## src/rtl/mem_port_arbiter.sv

```systemverilog
// mem_port_arbiter
// ----------------
// Shares one memory port between the instruction fetch unit (read-only) and
// the load/store unit (read/write). One transaction is in flight at a time.
// The response is routed back to whichever requester issued the request.
// The LSU normally wins arbitration. The IFU is forced through after
// STARVE_LIMIT consecutive LSU grants that it sat through. If memory stays
// silent for TIMEOUT wait cycles, an error response is returned to the owner.
//
// Ports:
//   clk, reset          clock; synchronous active-high reset
//   ifu_req_*           IFU read request (valid/ready, raddr)
//   ifu_resp_*          IFU response strobe, read data, timeout error flag
//   lsu_req_*           LSU request (valid/ready, wen, addr, wdata, wmask)
//   lsu_resp_*          LSU response strobe, read data, timeout error flag
//   mem_req_*           request to memory (valid/ready, wen, addr, wdata, wmask)
//   mem_resp_valid      memory response strobe
//   mem_rdata           memory read data
module mem_port_arbiter #(
  parameter int TIMEOUT      = 256,
  parameter int STARVE_LIMIT = 4
) (
  input  logic        clk,
  input  logic        reset,
  input  logic        ifu_req_valid,
  output logic        ifu_req_ready,
  input  logic [31:0] ifu_raddr,
  output logic        ifu_resp_valid,
  output logic [31:0] ifu_rdata,
  output logic        ifu_resp_err,
  input  logic        lsu_req_valid,
  output logic        lsu_req_ready,
  input  logic        lsu_wen,
  input  logic [31:0] lsu_addr,
  input  logic [31:0] lsu_wdata,
  input  logic [7:0]  lsu_wmask,
  output logic        lsu_resp_valid,
  output logic [31:0] lsu_rdata,
  output logic        lsu_resp_err,
  output logic        mem_req_valid,
  input  logic        mem_req_ready,
  output logic        mem_wen,
  output logic [31:0] mem_addr,
  output logic [31:0] mem_wdata,
  output logic [7:0]  mem_wmask,
  input  logic        mem_resp_valid,
  input  logic [31:0] mem_rdata
);

  localparam int TW = (TIMEOUT < 2) ? 1 : $clog2(TIMEOUT);
  localparam int SW = (STARVE_LIMIT < 1) ? 1 : $clog2(STARVE_LIMIT + 1);

  typedef enum logic [1:0] {
    IDLE     = 2'd0,
    WAIT_IFU = 2'd1,
    WAIT_LSU = 2'd2
  } state_t;

  state_t        state_reg, state_next;
  logic [TW-1:0] timer_reg, timer_next;
  logic [SW-1:0] starve_cnt_reg, starve_cnt_next;

  logic starve_at_limit;
  logic lsu_win;
  logic ifu_win;
  logic timeout_hit;
  logic resp_fire;

  always_ff @(posedge clk) begin
    if (reset) begin
      state_reg      <= IDLE;
      timer_reg      <= '0;
      starve_cnt_reg <= '0;
    end else begin
      state_reg      <= state_next;
      timer_reg      <= timer_next;
      starve_cnt_reg <= starve_cnt_next;
    end
  end

  always_comb begin
    state_next      = state_reg;
    timer_next      = timer_reg;
    starve_cnt_next = starve_cnt_reg;

    ifu_req_ready  = 1'b0;
    ifu_resp_valid = 1'b0;
    ifu_rdata      = '0;
    ifu_resp_err   = 1'b0;
    lsu_req_ready  = 1'b0;
    lsu_resp_valid = 1'b0;
    lsu_rdata      = '0;
    lsu_resp_err   = 1'b0;
    mem_req_valid  = 1'b0;
    mem_wen        = 1'b0;
    mem_addr       = '0;
    mem_wdata      = '0;
    mem_wmask      = '0;

    starve_at_limit = (starve_cnt_reg == SW'(STARVE_LIMIT));
    // The IFU only overrides the LSU once it has been passed over enough times.
    lsu_win     = lsu_req_valid && !(ifu_req_valid && starve_at_limit);
    ifu_win     = !lsu_win && ifu_req_valid;
    timeout_hit = (timer_reg == TW'(TIMEOUT - 1));
    // A real response on the timeout cycle takes precedence over the error.
    resp_fire   = mem_resp_valid || timeout_hit;

    // All strobes are gated off while reset is held.
    if (!reset) begin
      case (state_reg)
        IDLE: begin
          if (lsu_win) begin
            mem_req_valid = 1'b1;
            mem_wen       = lsu_wen;
            mem_addr      = lsu_addr;
            mem_wdata     = lsu_wdata;
            mem_wmask     = lsu_wmask;
            lsu_req_ready = mem_req_ready;
            if (mem_req_ready) begin
              state_next = WAIT_LSU;
              timer_next = '0;
              // Count only LSU grants the IFU actually waited through.
              if (!ifu_req_valid) begin
                starve_cnt_next = '0;
              end else if (!starve_at_limit) begin
                starve_cnt_next = starve_cnt_reg + SW'(1);
              end
            end
          end else if (ifu_win) begin
            mem_req_valid = 1'b1;
            mem_addr      = ifu_raddr;
            ifu_req_ready = mem_req_ready;
            if (mem_req_ready) begin
              state_next      = WAIT_IFU;
              timer_next      = '0;
              starve_cnt_next = '0;
            end
          end
        end

        WAIT_IFU: begin
          if (resp_fire) begin
            ifu_resp_valid = 1'b1;
            ifu_resp_err   = !mem_resp_valid;
            ifu_rdata      = mem_resp_valid ? mem_rdata : 32'd0;
            state_next     = IDLE;
          end else begin
            timer_next = timer_reg + TW'(1);
          end
        end

        WAIT_LSU: begin
          if (resp_fire) begin
            lsu_resp_valid = 1'b1;
            lsu_resp_err   = !mem_resp_valid;
            lsu_rdata      = mem_resp_valid ? mem_rdata : 32'd0;
            state_next     = IDLE;
          end else begin
            timer_next = timer_reg + TW'(1);
          end
        end

        default: begin
          state_next = IDLE;
        end
      endcase
    end
  end

endmodule

```

## config.mk

```make
export PLATFORM = ihp-sg13g2
export DESIGN_NAME = mem_port_arbiter
export DESIGN_NICKNAME = d
export VERILOG_FILES = /design/src/rtl/mem_port_arbiter.sv
export SDC_FILE = /design/constraint.sdc
export NUM_CORES = 1
export LEC_CHECK = 0
export ABC_AREA = 1
export BUFFER_PORTS_ARGS = -buffer_cell sg13g2_buf_2
export CAP_MARGIN = 20
export CORE_MARGIN = 20
export CORE_UTILIZATION = 33
export CTS_BUF_LIST = sg13g2_buf_8
export CTS_CLUSTER_SIZE = 4
export DETAILED_ROUTE_END_ITERATION = 7
export PLACE_DENSITY = 0.78
export SETUP_SLACK_MARGIN = 0.2
export SLEW_MARGIN = 10
export SYNTH_ARGS = -nofsm -noshare
export SYNTH_HDL_FRONTEND = slang
export SYNTH_SLANG_ARGS = --single-unit
```

## constraint.sdc

```tcl
create_clock -name clk -period 1.3 [get_ports clk]
set_clock_uncertainty 0.15 [all_clocks]
set_input_delay 0.13 -clock clk [delete_from_list [all_inputs] [get_ports clk]]
set_output_delay 0.13 -clock clk [all_outputs]
set_load 0.05 [all_outputs]
```

==> results of run 1 <==
cell usage after synthesis:
master	instances	area (um2)
xnor2_1	1	14.5
inv_1	46	250
nand2_2	3	32.7
and2_1	3	27.2
buf_8	1	23.6
nor2_1	49	356
nand2b_1	2	18.1
a22oi_1	32	347
tiehi	1	7.26
nor3_2	1	16.3
xor2_1	1	14.5
a21oi_1	7	63.5
nand2_1	18	131
and3_1	41	521
o21ai_1	5	45.4
inv_2	2	14.5
nand4_1	1	10.9
nand3b_1	2	25.4
buf_1	33	240
nor3_1	72	653
dfrbpq_1	13	637
nand3_1	10	90.7
nor2b_1	2	18.1
kinds of logic after synthesis:
logic type / Yosys count / share of synthesized area
XOR/XNOR: 2 / 0.00816
AND/OR/NAND/NOR: 204 / 0.534
flip-flops: 13 / 0.179
buffers and inverters: 82 / 0.148
other: 1 / 0.00204
AO/OA/AOI/OAI: 44 / 0.128
stage by stage:
step,setup TNS [ps],instance area (um2)
after floorplan,-456,4560
after global placement,-18.5,7320
after detailed placement,-545,7320
==> results.py, run 1 <==
metrics = {
    "placement": {
        "dp_cells": 687,
        "hpwl_um": 17300,
        "io_buffers": 286,
        "place_ws_ps": -46.4,
        "gp_congestion": 0.643,
    },
    "clock_tree": {
        "hold_buffers": 0,
        "cts_sinks": 13,
        "numCtsBuffers": 3,
        "cts_root_buf": "buf_8",
        "htree_levels": 1,
        "cts_setup_buffers": 44,
        "ctsResizeCount": 407,
        "clock_path_buffers": 2,
    },
    "synthesis": {
        "seq_area_frac_synth": 0.179,
        "synth_cells": 346,
        "synth.distinct_cells": 23,
        "avgSynthCellArea_um2": 10.3,
        "yosysWarnings": 1,
        "synth-seq-cells": 13,
        "syn_area_um2": 3560,
    },
    "run_status": {
        "stop_error": "[ERROR DPL-0038] Utilization greater than 100%, impossible to legalize",
        "haltStage": "clock tree synthesis (4_1_cts)",
        "status": "did not finish",
    },
    "floorplanning": {
        "io_pins": 287,
        "num_rows": 26,
        "die_height_um": 144,
        "die_w_um": 144,
        "start_util": 0.351,
    },
}
==> run 2, diff against run 1 <==
--- a/config.mk
+++ b/config.mk
@@ -9,12 +9,9 @@
 export BUFFER_PORTS_ARGS = -buffer_cell sg13g2_buf_2
 export CAP_MARGIN = 20
 export CORE_MARGIN = 20
-export CORE_UTILIZATION = 33
-export CTS_BUF_LIST = sg13g2_buf_8
-export CTS_CLUSTER_SIZE = 4
+export CORE_UTILIZATION = 30
 export DETAILED_ROUTE_END_ITERATION = 7
-export PLACE_DENSITY = 0.78
-export SETUP_SLACK_MARGIN = 0.2
+export PLACE_DENSITY_LB_ADDON = 0.15
 export SLEW_MARGIN = 10
 export SYNTH_ARGS = -nofsm -noshare
 export SYNTH_HDL_FRONTEND = slang
==> constraint.sdc (replaced) <==
create_clock -name clk -period 1.7 [get_ports clk]
set_clock_uncertainty 0.15 [all_clocks]
set_input_delay 0.17 -clock clk [delete_from_list [all_inputs] [get_ports clk]]
set_output_delay 0.17 -clock clk [all_outputs]
set_load 0.05 [all_outputs]
==> results.py, run 2 <==
metrics = {
    "pwr": {
        "power_frac_seq": 0.359,
        "peakVddDrop_v": 0.00165,
        "p_per_area_nw_per_um2": 180,
        "swShare": 0.384,
        "power.clock.fraction": 0.107,
        "pwr-share-comb": 0.534,
        "power_leakage_nw": 340,
        "power.internal_w": 0.000751,
        "switchingPower_w": 0.000469,
    },
    "synthesis": {
        "synth_most_common_cell": "nor3_1",
        "synth-simple-area-share": 0.534,
        "synth-seq-cells": 13,
        "synth_largest_area_cell": "nor3_1",
        "synth_area_leaders": "nor3_1, dfrbpq_1, and3_1",
        "synth_cells": 346,
        "syn_area_um2": 3560,
        "yosysWarnings": 1,
        "muxShareOfSynthArea": 0,
        "synth_xor_area_frac": 0.00816,
        "yosys_most_used_dff": "dfrbpq_1",
        "synthTopCellsByCount": "nor3_1, nor2_1, inv_1",
        "synth_comb_area_leader": "simple AND/OR/NAND/NOR gates",
        "synth_compound_area_frac": 0.128,
        "seq_area_frac_synth": 0.179,
        "avgSynthCellArea_um2": 10.3,
        "synth_top_area_frac": 0.184,
        "synth.distinct_cells": 23,
    },
    "finish": {
        "multiInputGateArea_um2": 2430,
        "fillers": 693,
        "final_cell_mix": "buf_2, nor3_1, inv_1",
        "area_growth_pct": 90.6,
        "largest_reg_flops": 8,
        "finalNetCount": 819,
        "layout_commonest_cell": "buf_2",
        "drive_gt1_frac": 0.490,
        "diodes": 0,
        "ff_latch_area_um2": 637,
        "fin_cells": 675,
    },
    "floorplanning": {
        "die-area_um2": 22200,
        "num_rows": 28,
        "io_pins": 287,
        "die_w_um": 149,
        "start_util": 0.310,
        "die_height_um": 149,
        "taps": 0,
        "core_um2": 11500,
    },
    "worst_hold_path": {
        "min_path_type": "input pin to flop",
        "hold_start": "reset",
        "min_to": "timer_reg[6]",
        "worstHoldPathCells": 2,
    },
    "clock_tree": {
        "cts_tree": "done",
        "hold_buffers": 0,
        "clock_latency_ps": 170,
        "cts_root_buf": "buf_4",
        "htree_levels": 1,
        "cts_sinks": 13,
        "numCtsBuffers": 3,
        "cts.clk_slew.worst_paths_ps": 50,
        "clock_path_buffers": 2,
    },
    "global_route": {
        "track_usage": 0.103,
        "grt_pass1_vias": 3374,
        "gr-total-overflow": 0,
        "antenna_found_initial": 0,
        "grt_first_pass_wirelength_um": 25100,
        "grt_max_degree": 9,
    },
    "sta": {
        "max_slew_margin": 0.879,
        "hold_violations": 0,
        "min_period_ps": 1620,
        "worst_slew_pin_slew_ps": 303,
        "whs_ps": 31.5,
        "drv_fanout": 0,
        "setup_violations": 0,
        "maxSlewViolCount": 0,
        "fmax_mhz": 618,
        "rsz0062_at_grt": "true",
        "fin_crit_sh": 0.951,
    },
    "routing": {
        "finalWirelength_um": 18000,
        "drc_errors": 0,
        "antenna_left": 0,
        "vias": 3493,
        "firstDrtPassIters": 4,
        "vias_per_cell": 5.17,
        "drtIter0Drc": 137,
        "wl_per_cell_um": 26.7,
    },
    "worst_setup_path": {
        "worst_setup_path_start_kind": "flop",
        "crit_path_end_kind": "output port",
        "timing.rr.end": "timer_reg[4]",
        "r2r_cells": 8,
        "crit_type": "flop to output port",
        "r2r_setup_slack_ps": 310,
        "crit_arrival_ps": 1300,
        "crit_path_max_fanout": 8,
        "worstPathRequired_ps": 1380,
        "regToRegStartpoint": "timer_reg[1]",
    },
    "placement": {
        "hpwl_um": 15900,
        "gp_congestion": 0.642,
        "dp_cells": 670,
        "io_buffers": 286,
    },
    "job": {
        "maxCapViolations": 0,
    },
    "run_status": {
        "status": "completed",
    },
}
==> run 2: stage by stage <==
step	setup slack, ps	cell area, um2	utilization	setup TNS [ps]	power, W
after floorplan	70.0	3650	-	0	0.000799
after global routing	-47.2	6780	0.591	-185	0.00128
final	82.5	6780	0.591	0	0.00122
after global placement	167	6460	0.563	0	0.00104
after detailed placement	98.7	6460	0.563	0	0.00105
after CTS	10.4	6530	0.568	0	0.00119
==> run 2: critical path: stages, from the launching register on <==
cell and delay (ps):
dfrbpq_1 220, nor2_1 50, nand3_1 40, nand2_1 80, inv_1 70, buf_4 120, buf_1 110, buf_4 130
a22oi_1 80, nor2_1 80, buf_4 140
==> run 2: layer usage <==
metal	part of all wire	up-vias	GRT usage	wire length, um
Metal2	0.50	1582	0.248	9020
Metal1	-	1821	-	-
Metal4	0.029	0	0	519
Metal5	0	-	0	0
Metal3	0.47	90	0.172	8450
==> run 2: layout make-up <==
cell class	instances	share of cell area
repair buffers	347	0.487
multi-input cells	250	0.358
flip-flops and latches	13	0.0939
inverters	48	0.0393
tie cells	13	0.0139
clock buffers	3	0.00642
clock inverters	1	0.000803
==> run 2: cells by family (layout without fill, tap and decap cells) <==
group | Yosys count | in the layout
compound gates | 44 | 44
flops | 13 | 13
other cells | 1 | 13
simple gates | 204 | 204
xor+xnor | 2 | 2
buf+inv | 82 | 399
==> run 2: worst max path at each step <==
stage | startpoint | end | slack, ps | cells past startpoint
after floorplan | state_reg[0] | state_reg[1] | 70 | 7
after global placement | ifu_req_valid | mem_wdata[29] | 170 | 9
after detailed placement | ifu_req_valid | mem_wdata[24] | 100 | 9
after CTS | starve_cnt_reg[0] | mem_wdata[24] | 10 | 9
after global routing | starve_cnt_reg[0] | mem_addr[15] | -50 | 10
final | starve_cnt_reg[0] | mem_addr[15] | 80 | 10
==> run 2: power by group through the flow <==
stage               Combinational [W]  Sequential (W)  Clock, W
CTS                          0.000615        0.000437  0.000137
floorplan                    0.000357        0.000441         0
global route                 0.000693        0.000438  0.000146
detailed placement           0.000610        0.000443         0
finish                       0.000652        0.000438  0.000131
global placement             0.000601        0.000443         0
==> run 2: timing repair <==
action,in CTS,in global routing
setup endpoints to repair,55,61
setup buffers,0,1
pin swaps,0,1
resized for setup,8,49
Note: power is estimated with default switching activity, not from simulation.
==> run 3, diff against run 2 <==
==> constraint.sdc (replaced) <==
create_clock -name clk -period 1.7 [get_ports clk]
set_clock_uncertainty 0.15 [all_clocks]
set_input_delay 0.255 -clock clk [delete_from_list [all_inputs] [get_ports clk]]
set_output_delay 0.255 -clock clk [all_outputs]
set_load 0.05 [all_outputs]
==> results.py, run 3 (synthesis gave the netlist of run 2 again) <==
metrics = {
    "clock_tree": {
        "numCtsBuffers": 3,
        "clock_path_buffers": 2,
        "htree_levels": 1,
        "cts.clk_slew.worst_paths_ps": 50,
        "cts_root_buf": "buf_4",
        "cts_sinks": 13,
        "clock_latency_ps": 180,
        "cts_tree": "done",
    },
    "sta": {
        "maxSlewViolCount": 0,
        "setup_violations": 0,
        "max_slew_margin": 0.937,
        "fmax_mhz": 610,
        "whs_ps": 118,
        "worst_slew_pin_slew_ps": 157,
        "hold_violations": 0,
        "drv_fanout": 0,
        "min_period_ps": 1640,
        "fin_crit_sh": 0.965,
        "rsz0062_at_grt": "true",
        "setup_tns_ps": 0,
    },
    "run_status": {
        "status": "completed",
    },
    "finish": {
        "diodes": 0,
        "final_util": 0.616,
        "layout_commonest_cell": "buf_2",
        "final_cell_mix": "buf_2, nor3_1, buf_4",
        "largest_reg_flops": 8,
        "fillers": 666,
        "finalNetCount": 824,
        "area_growth_pct": 98.7,
        "fin_cells": 680,
        "fin_area_um2": 7070,
        "drive_gt1_frac": 0.499,
    },
    "routing": {
        "firstDrtPassIters": 4,
        "drc_errors": 0,
        "vias_per_cell": 5.26,
        "drtIter0Drc": 255,
        "vias": 3575,
        "finalWirelength_um": 19000,
        "wl_per_cell_um": 28.0,
        "antenna_left": 0,
    },
    "pwr": {
        "peakVddDrop_v": 0.00590,
        "power_leakage_nw": 329,
        "p_per_area_nw_per_um2": 178,
    },
    "worst_setup_path": {
        "timing.rr.end": "timer_reg[2]",
        "crit_arrival_ps": 1240,
        "worstPathRequired_ps": 1290,
        "crit_type": "flop to output port",
        "r2r_cells": 9,
        "crit_path_max_fanout": 8,
        "r2r_setup_slack_ps": 250,
        "crit_path_end_kind": "output port",
        "worst_setup_path_start_kind": "flop",
        "regToRegStartpoint": "timer_reg[1]",
    },
    "global_route": {
        "grt_max_degree": 9,
        "antenna_found_initial": 0,
        "grt_first_pass_wirelength_um": 25500,
        "gr-total-overflow": 0,
        "track_usage": 0.105,
        "grt_pass1_vias": 3393,
    },
    "job": {
        "maxCapViolations": 0,
    },
    "placement": {
        "dp_cells": 675,
        "dpl_cell_area_um2": 6520,
        "gp_congestion": 0.646,
        "io_buffers": 286,
        "hpwl_um": 16200,
    },
    "floorplanning": {
        "io_pins": 287,
        "start_util": 0.310,
        "die_height_um": 149,
        "num_rows": 28,
        "taps": 0,
        "core_um2": 11500,
        "die_w_um": 149,
        "die-area_um2": 22200,
    },
    "worst_hold_path": {
        "min_path_type": "input pin to flop",
        "min_to": "timer_reg[6]",
        "worstHoldPathCells": 2,
        "hold_start": "reset",
    },
}
-- run 3: worst max-delay path by stage --
stage | start | to | slack (ps)
final | starve_cnt_reg[0] | mem_wdata[16] | 60
after global routing | starve_cnt_reg[1] | mem_wdata[16] | -20
after CTS | starve_cnt_reg[0] | mem_addr[26] | 7
after detailed placement | ifu_req_valid | mem_addr[10] | 60
after global placement | reset | ifu_rdata[13] | 90
after floorplan | state_reg[0] | state_reg[1] | 70
-- run 3: metal layers --
layer   vias up  routed length [um]  GRT usage  part of all wire
Metal1     1833                   -          -                 -
Metal2     1645                9980      0.259              0.52
Metal3       97                8520      0.170              0.45
Metal4        0                 535          0             0.028
Metal5        -                   0          0                 0
-- run 3: metrics by stage --
| stage | worst slack [ps] | power (W) |
|---|---|---|
| final | 59.7 | 0.00126 |
| after global routing | -23.1 | 0.00131 |
| after CTS | 7.40 | 0.00120 |
| after detailed placement | 59.0 | 0.00106 |
| after global placement | 89.4 | 0.00105 |
| after floorplan | 70.0 | 0.000799 |
-- run 3: cell type report --
class                   instances  area [um2]  area share
inverters                      48         267      0.0377
tie cells                      13        94.3      0.0133
clock inverters                 1        5.44    0.000770
flip-flops and latches         13         639      0.0903
multi-input cells             250        2450       0.346
repair buffers                352        3570       0.505
clock buffers                   3        43.5     0.00616
-- run 3: report_power, final --
part	total, W	internal [W]	switching, W
Clock	0.000134	0.0000669	0.0000673
Combinational	0.000689	0.000278	0.000410
Sequential	0.000438	0.000431	0.00000716
Total	0.00126	0.000777	0.000485
-- run 3: critical path, cell delays in order, from the launching register on --
cell and delay (ps):
dfrbpq_2 210, nor2_1 40, nand3_1 40, nand2_1 60
inv_1 80, buf_8 100, buf_2 120, buf_4 130
and3_1 120, buf_2 150
-- run 3: repair_timing --
item                                    CTS  global route
endpoints found under the setup margin   56            82
cloned                                    0             0
setup buffers                             0             1
hold buffers                              0             0
pin swaps                                 0             2
gates resized for setup                  12            89
==> run 4, diff against run 3 <==
--- a/config.mk
+++ b/config.mk
@@ -12,6 +12,7 @@
 export CORE_UTILIZATION = 30
 export DETAILED_ROUTE_END_ITERATION = 7
 export PLACE_DENSITY_LB_ADDON = 0.15
+export RECOVER_POWER = 25
 export SLEW_MARGIN = 10
 export SYNTH_ARGS = -nofsm -noshare
 export SYNTH_HDL_FRONTEND = slang
==> results.py, run 4 (synthesis gave the netlist of run 2 again) <==
metrics = {
    "routing": {
        "vias": 3576,
        "drt-metal2-wl_um": 10200,
        "vias_per_cell": 5.26,
        "drtIter0Drc": 235,
        "antenna_left": 0,
        "metal3_length_um": 8550,
        "finalWirelength_um": 19100,
        "wl_per_cell_um": 28.1,
        "drc_errors": 0,
        "firstDrtPassIters": 4,
        "routed-wl-metal4_um": 378,
    },
    "clock_tree": {
        "cts.clk_slew.worst_paths_ps": 50,
        "cts_root_buf": "buf_4",
        "htree_levels": 1,
        "clock_path_buffers": 2,
        "cts_sinks": 13,
        "cts_tree": "done",
        "numCtsBuffers": 3,
        "clock_latency_ps": 180,
    },
    "worst_setup_path": {
        "r2r_setup_slack_ps": 190,
        "r2r_cells": 9,
        "cpLargestDelayFamily": "buffers and inverters",
        "crit_start": "starve_cnt_reg[0]",
        "crit_path_max_incr_delay_ps": 210,
        "crit_type": "flop to output port",
        "timing.rr.end": "timer_reg[2]",
        "worstPathRequired_ps": 1290,
        "crit_path_end_kind": "output port",
        "regToRegStartpoint": "timer_reg[1]",
        "path_cells": "nor2_1, nand3_1, nand2_1, inv_1, buf_8, buf_2, buf_4, and3_1, buf_2",
        "cpMaxStageDelayCell": "dfrbpq_2",
        "worstPathBufferInverterCount": 5,
        "crit_top_cell": "buf_2",
        "crit_arrival_ps": 1230,
        "worst_setup_path_start_kind": "flop",
        "crit_path_max_fanout": 8,
        "crit_cells": 9,
        "cp-endpoint": "mem_wdata[16]",
    },
    "finish": {
        "area_growth_pct": 97.5,
        "diodes": 0,
        "final_util": 0.612,
        "finalNetCount": 824,
        "layout_commonest_cell": "buf_2",
        "final_cell_mix": "buf_2, nor3_1, buf_1",
        "largest_reg_flops": 8,
        "drive_gt1_frac": 0.466,
    },
    "sta": {
        "drv_fanout": 0,
        "worst_slew_pin_slew_ps": 254,
        "setup_violations": 0,
        "fin_crit_sh": 0.964,
        "hold_violations": 0,
        "fmax_mhz": 610,
        "maxSlewViolCount": 0,
        "setup_tns_ps": 0,
        "min_period_ps": 1640,
        "rsz0062_at_grt": "true",
        "max_slew_margin": 0.899,
    },
    "global_route": {
        "track_usage": 0.105,
        "grt_util_metal4": 0,
        "grt_max_degree": 9,
        "grt_first_pass_wirelength_um": 25500,
        "antenna_found_initial": 0,
        "use_metal2": 0.259,
        "metal3_usage": 0.170,
        "grt_most_used_layer": "Metal2",
        "grt_pass1_vias": 3393,
        "gr-total-overflow": 0,
    },
    "floorplanning": {
        "die-area_um2": 22200,
        "die_height_um": 149,
        "io_pins": 287,
        "core_um2": 11500,
        "start_util": 0.310,
        "num_rows": 28,
        "die_w_um": 149,
        "taps": 0,
    },
    "pwr": {
        "switchingPower_w": 0.000484,
        "pwr-share-comb": 0.545,
        "peakVddDrop_v": 0.00560,
        "power.internal_w": 0.000775,
        "p_per_area_nw_per_um2": 179,
        "power_leakage_nw": 328,
        "power.clock.fraction": 0.107,
        "swShare": 0.385,
        "power_frac_seq": 0.348,
    },
    "worst_hold_path": {
        "min_path_type": "input pin to flop",
    },
    "placement": {
        "hpwl_um": 16200,
        "gp_congestion": 0.646,
        "io_buffers": 286,
    },
    "run_status": {
        "status": "completed",
    },
    "job": {
        "maxCapViolations": 0,
    },
}
## run 4: repair_timing
item	4_1_cts	5_1_grt
setup buffers	0	1
resized for setup	12	89
pin swaps	0	2
hold buffers	0	0
endpoints found under the setup margin	56	82
## run 4: final cells by class
class,instances,area [um2]
timing repair buffer,352,3530
tie,13,94.3
sequential,13,639
multi-input combinational,250,2440
clock inverter,1,5.44
fill,678,4450
inverter,48,267
clock buffer,3,43.5
## run 4: worst min path at each step
stage                     slack (ps)    startpoint            to  cells past startpoint
final                            120         reset  timer_reg[6]                      2
after global routing             120         reset  timer_reg[4]                      2
after CTS                        110         reset  timer_reg[6]                      2
after detailed placement         150  timer_reg[7]  timer_reg[7]                      2
after global placement           130  timer_reg[7]  timer_reg[7]                      2
after floorplan                  120  timer_reg[7]  timer_reg[7]                      2
## run 4: per-stage QoR
stage	setup slack, ps	hold WS (ps)	cell area [um2]	cells	power [W]
after CTS	7.40	109	6600	679	0.00120
after detailed placement	59.0	145	6520	675	0.00106
after global routing	-23.1	118	7030	680	0.00131
final	61.2	120	7030	680	0.00126
after floorplan	70.0	120	3650	358	0.000799
after global placement	89.4	133	6520	675	0.00105
## run 4: routing by layer
| metal | part of all wire | vias to the layer above |
|---|---|---|
| Metal1 | - | 1832 |
| Metal2 | 0.53 | 1652 |
| Metal3 | 0.45 | 92 |
| Metal4 | 0.020 | 0 |
| Metal5 | 0 | - |
## run 4: worst reg2reg max path: cells and delay by family (launching register included)
kind,cells,stage delay [ps]
AND/OR/NAND/NOR,7,750
buffers and inverters,2,280
flip-flops,1,220
## run 4: power groups by stage
stage	Combinational, W	Clock [W]	Sequential, W
3_3_place_gp	0.000605	0	0.000443
3_5_place_dp	0.000615	0	0.000443
2_1_floorplan	0.000357	0	0.000441
5_1_grt	0.000725	0.000149	0.000438
4_1_cts	0.000624	0.000138	0.000438
6_report	0.000687	0.000134	0.000438
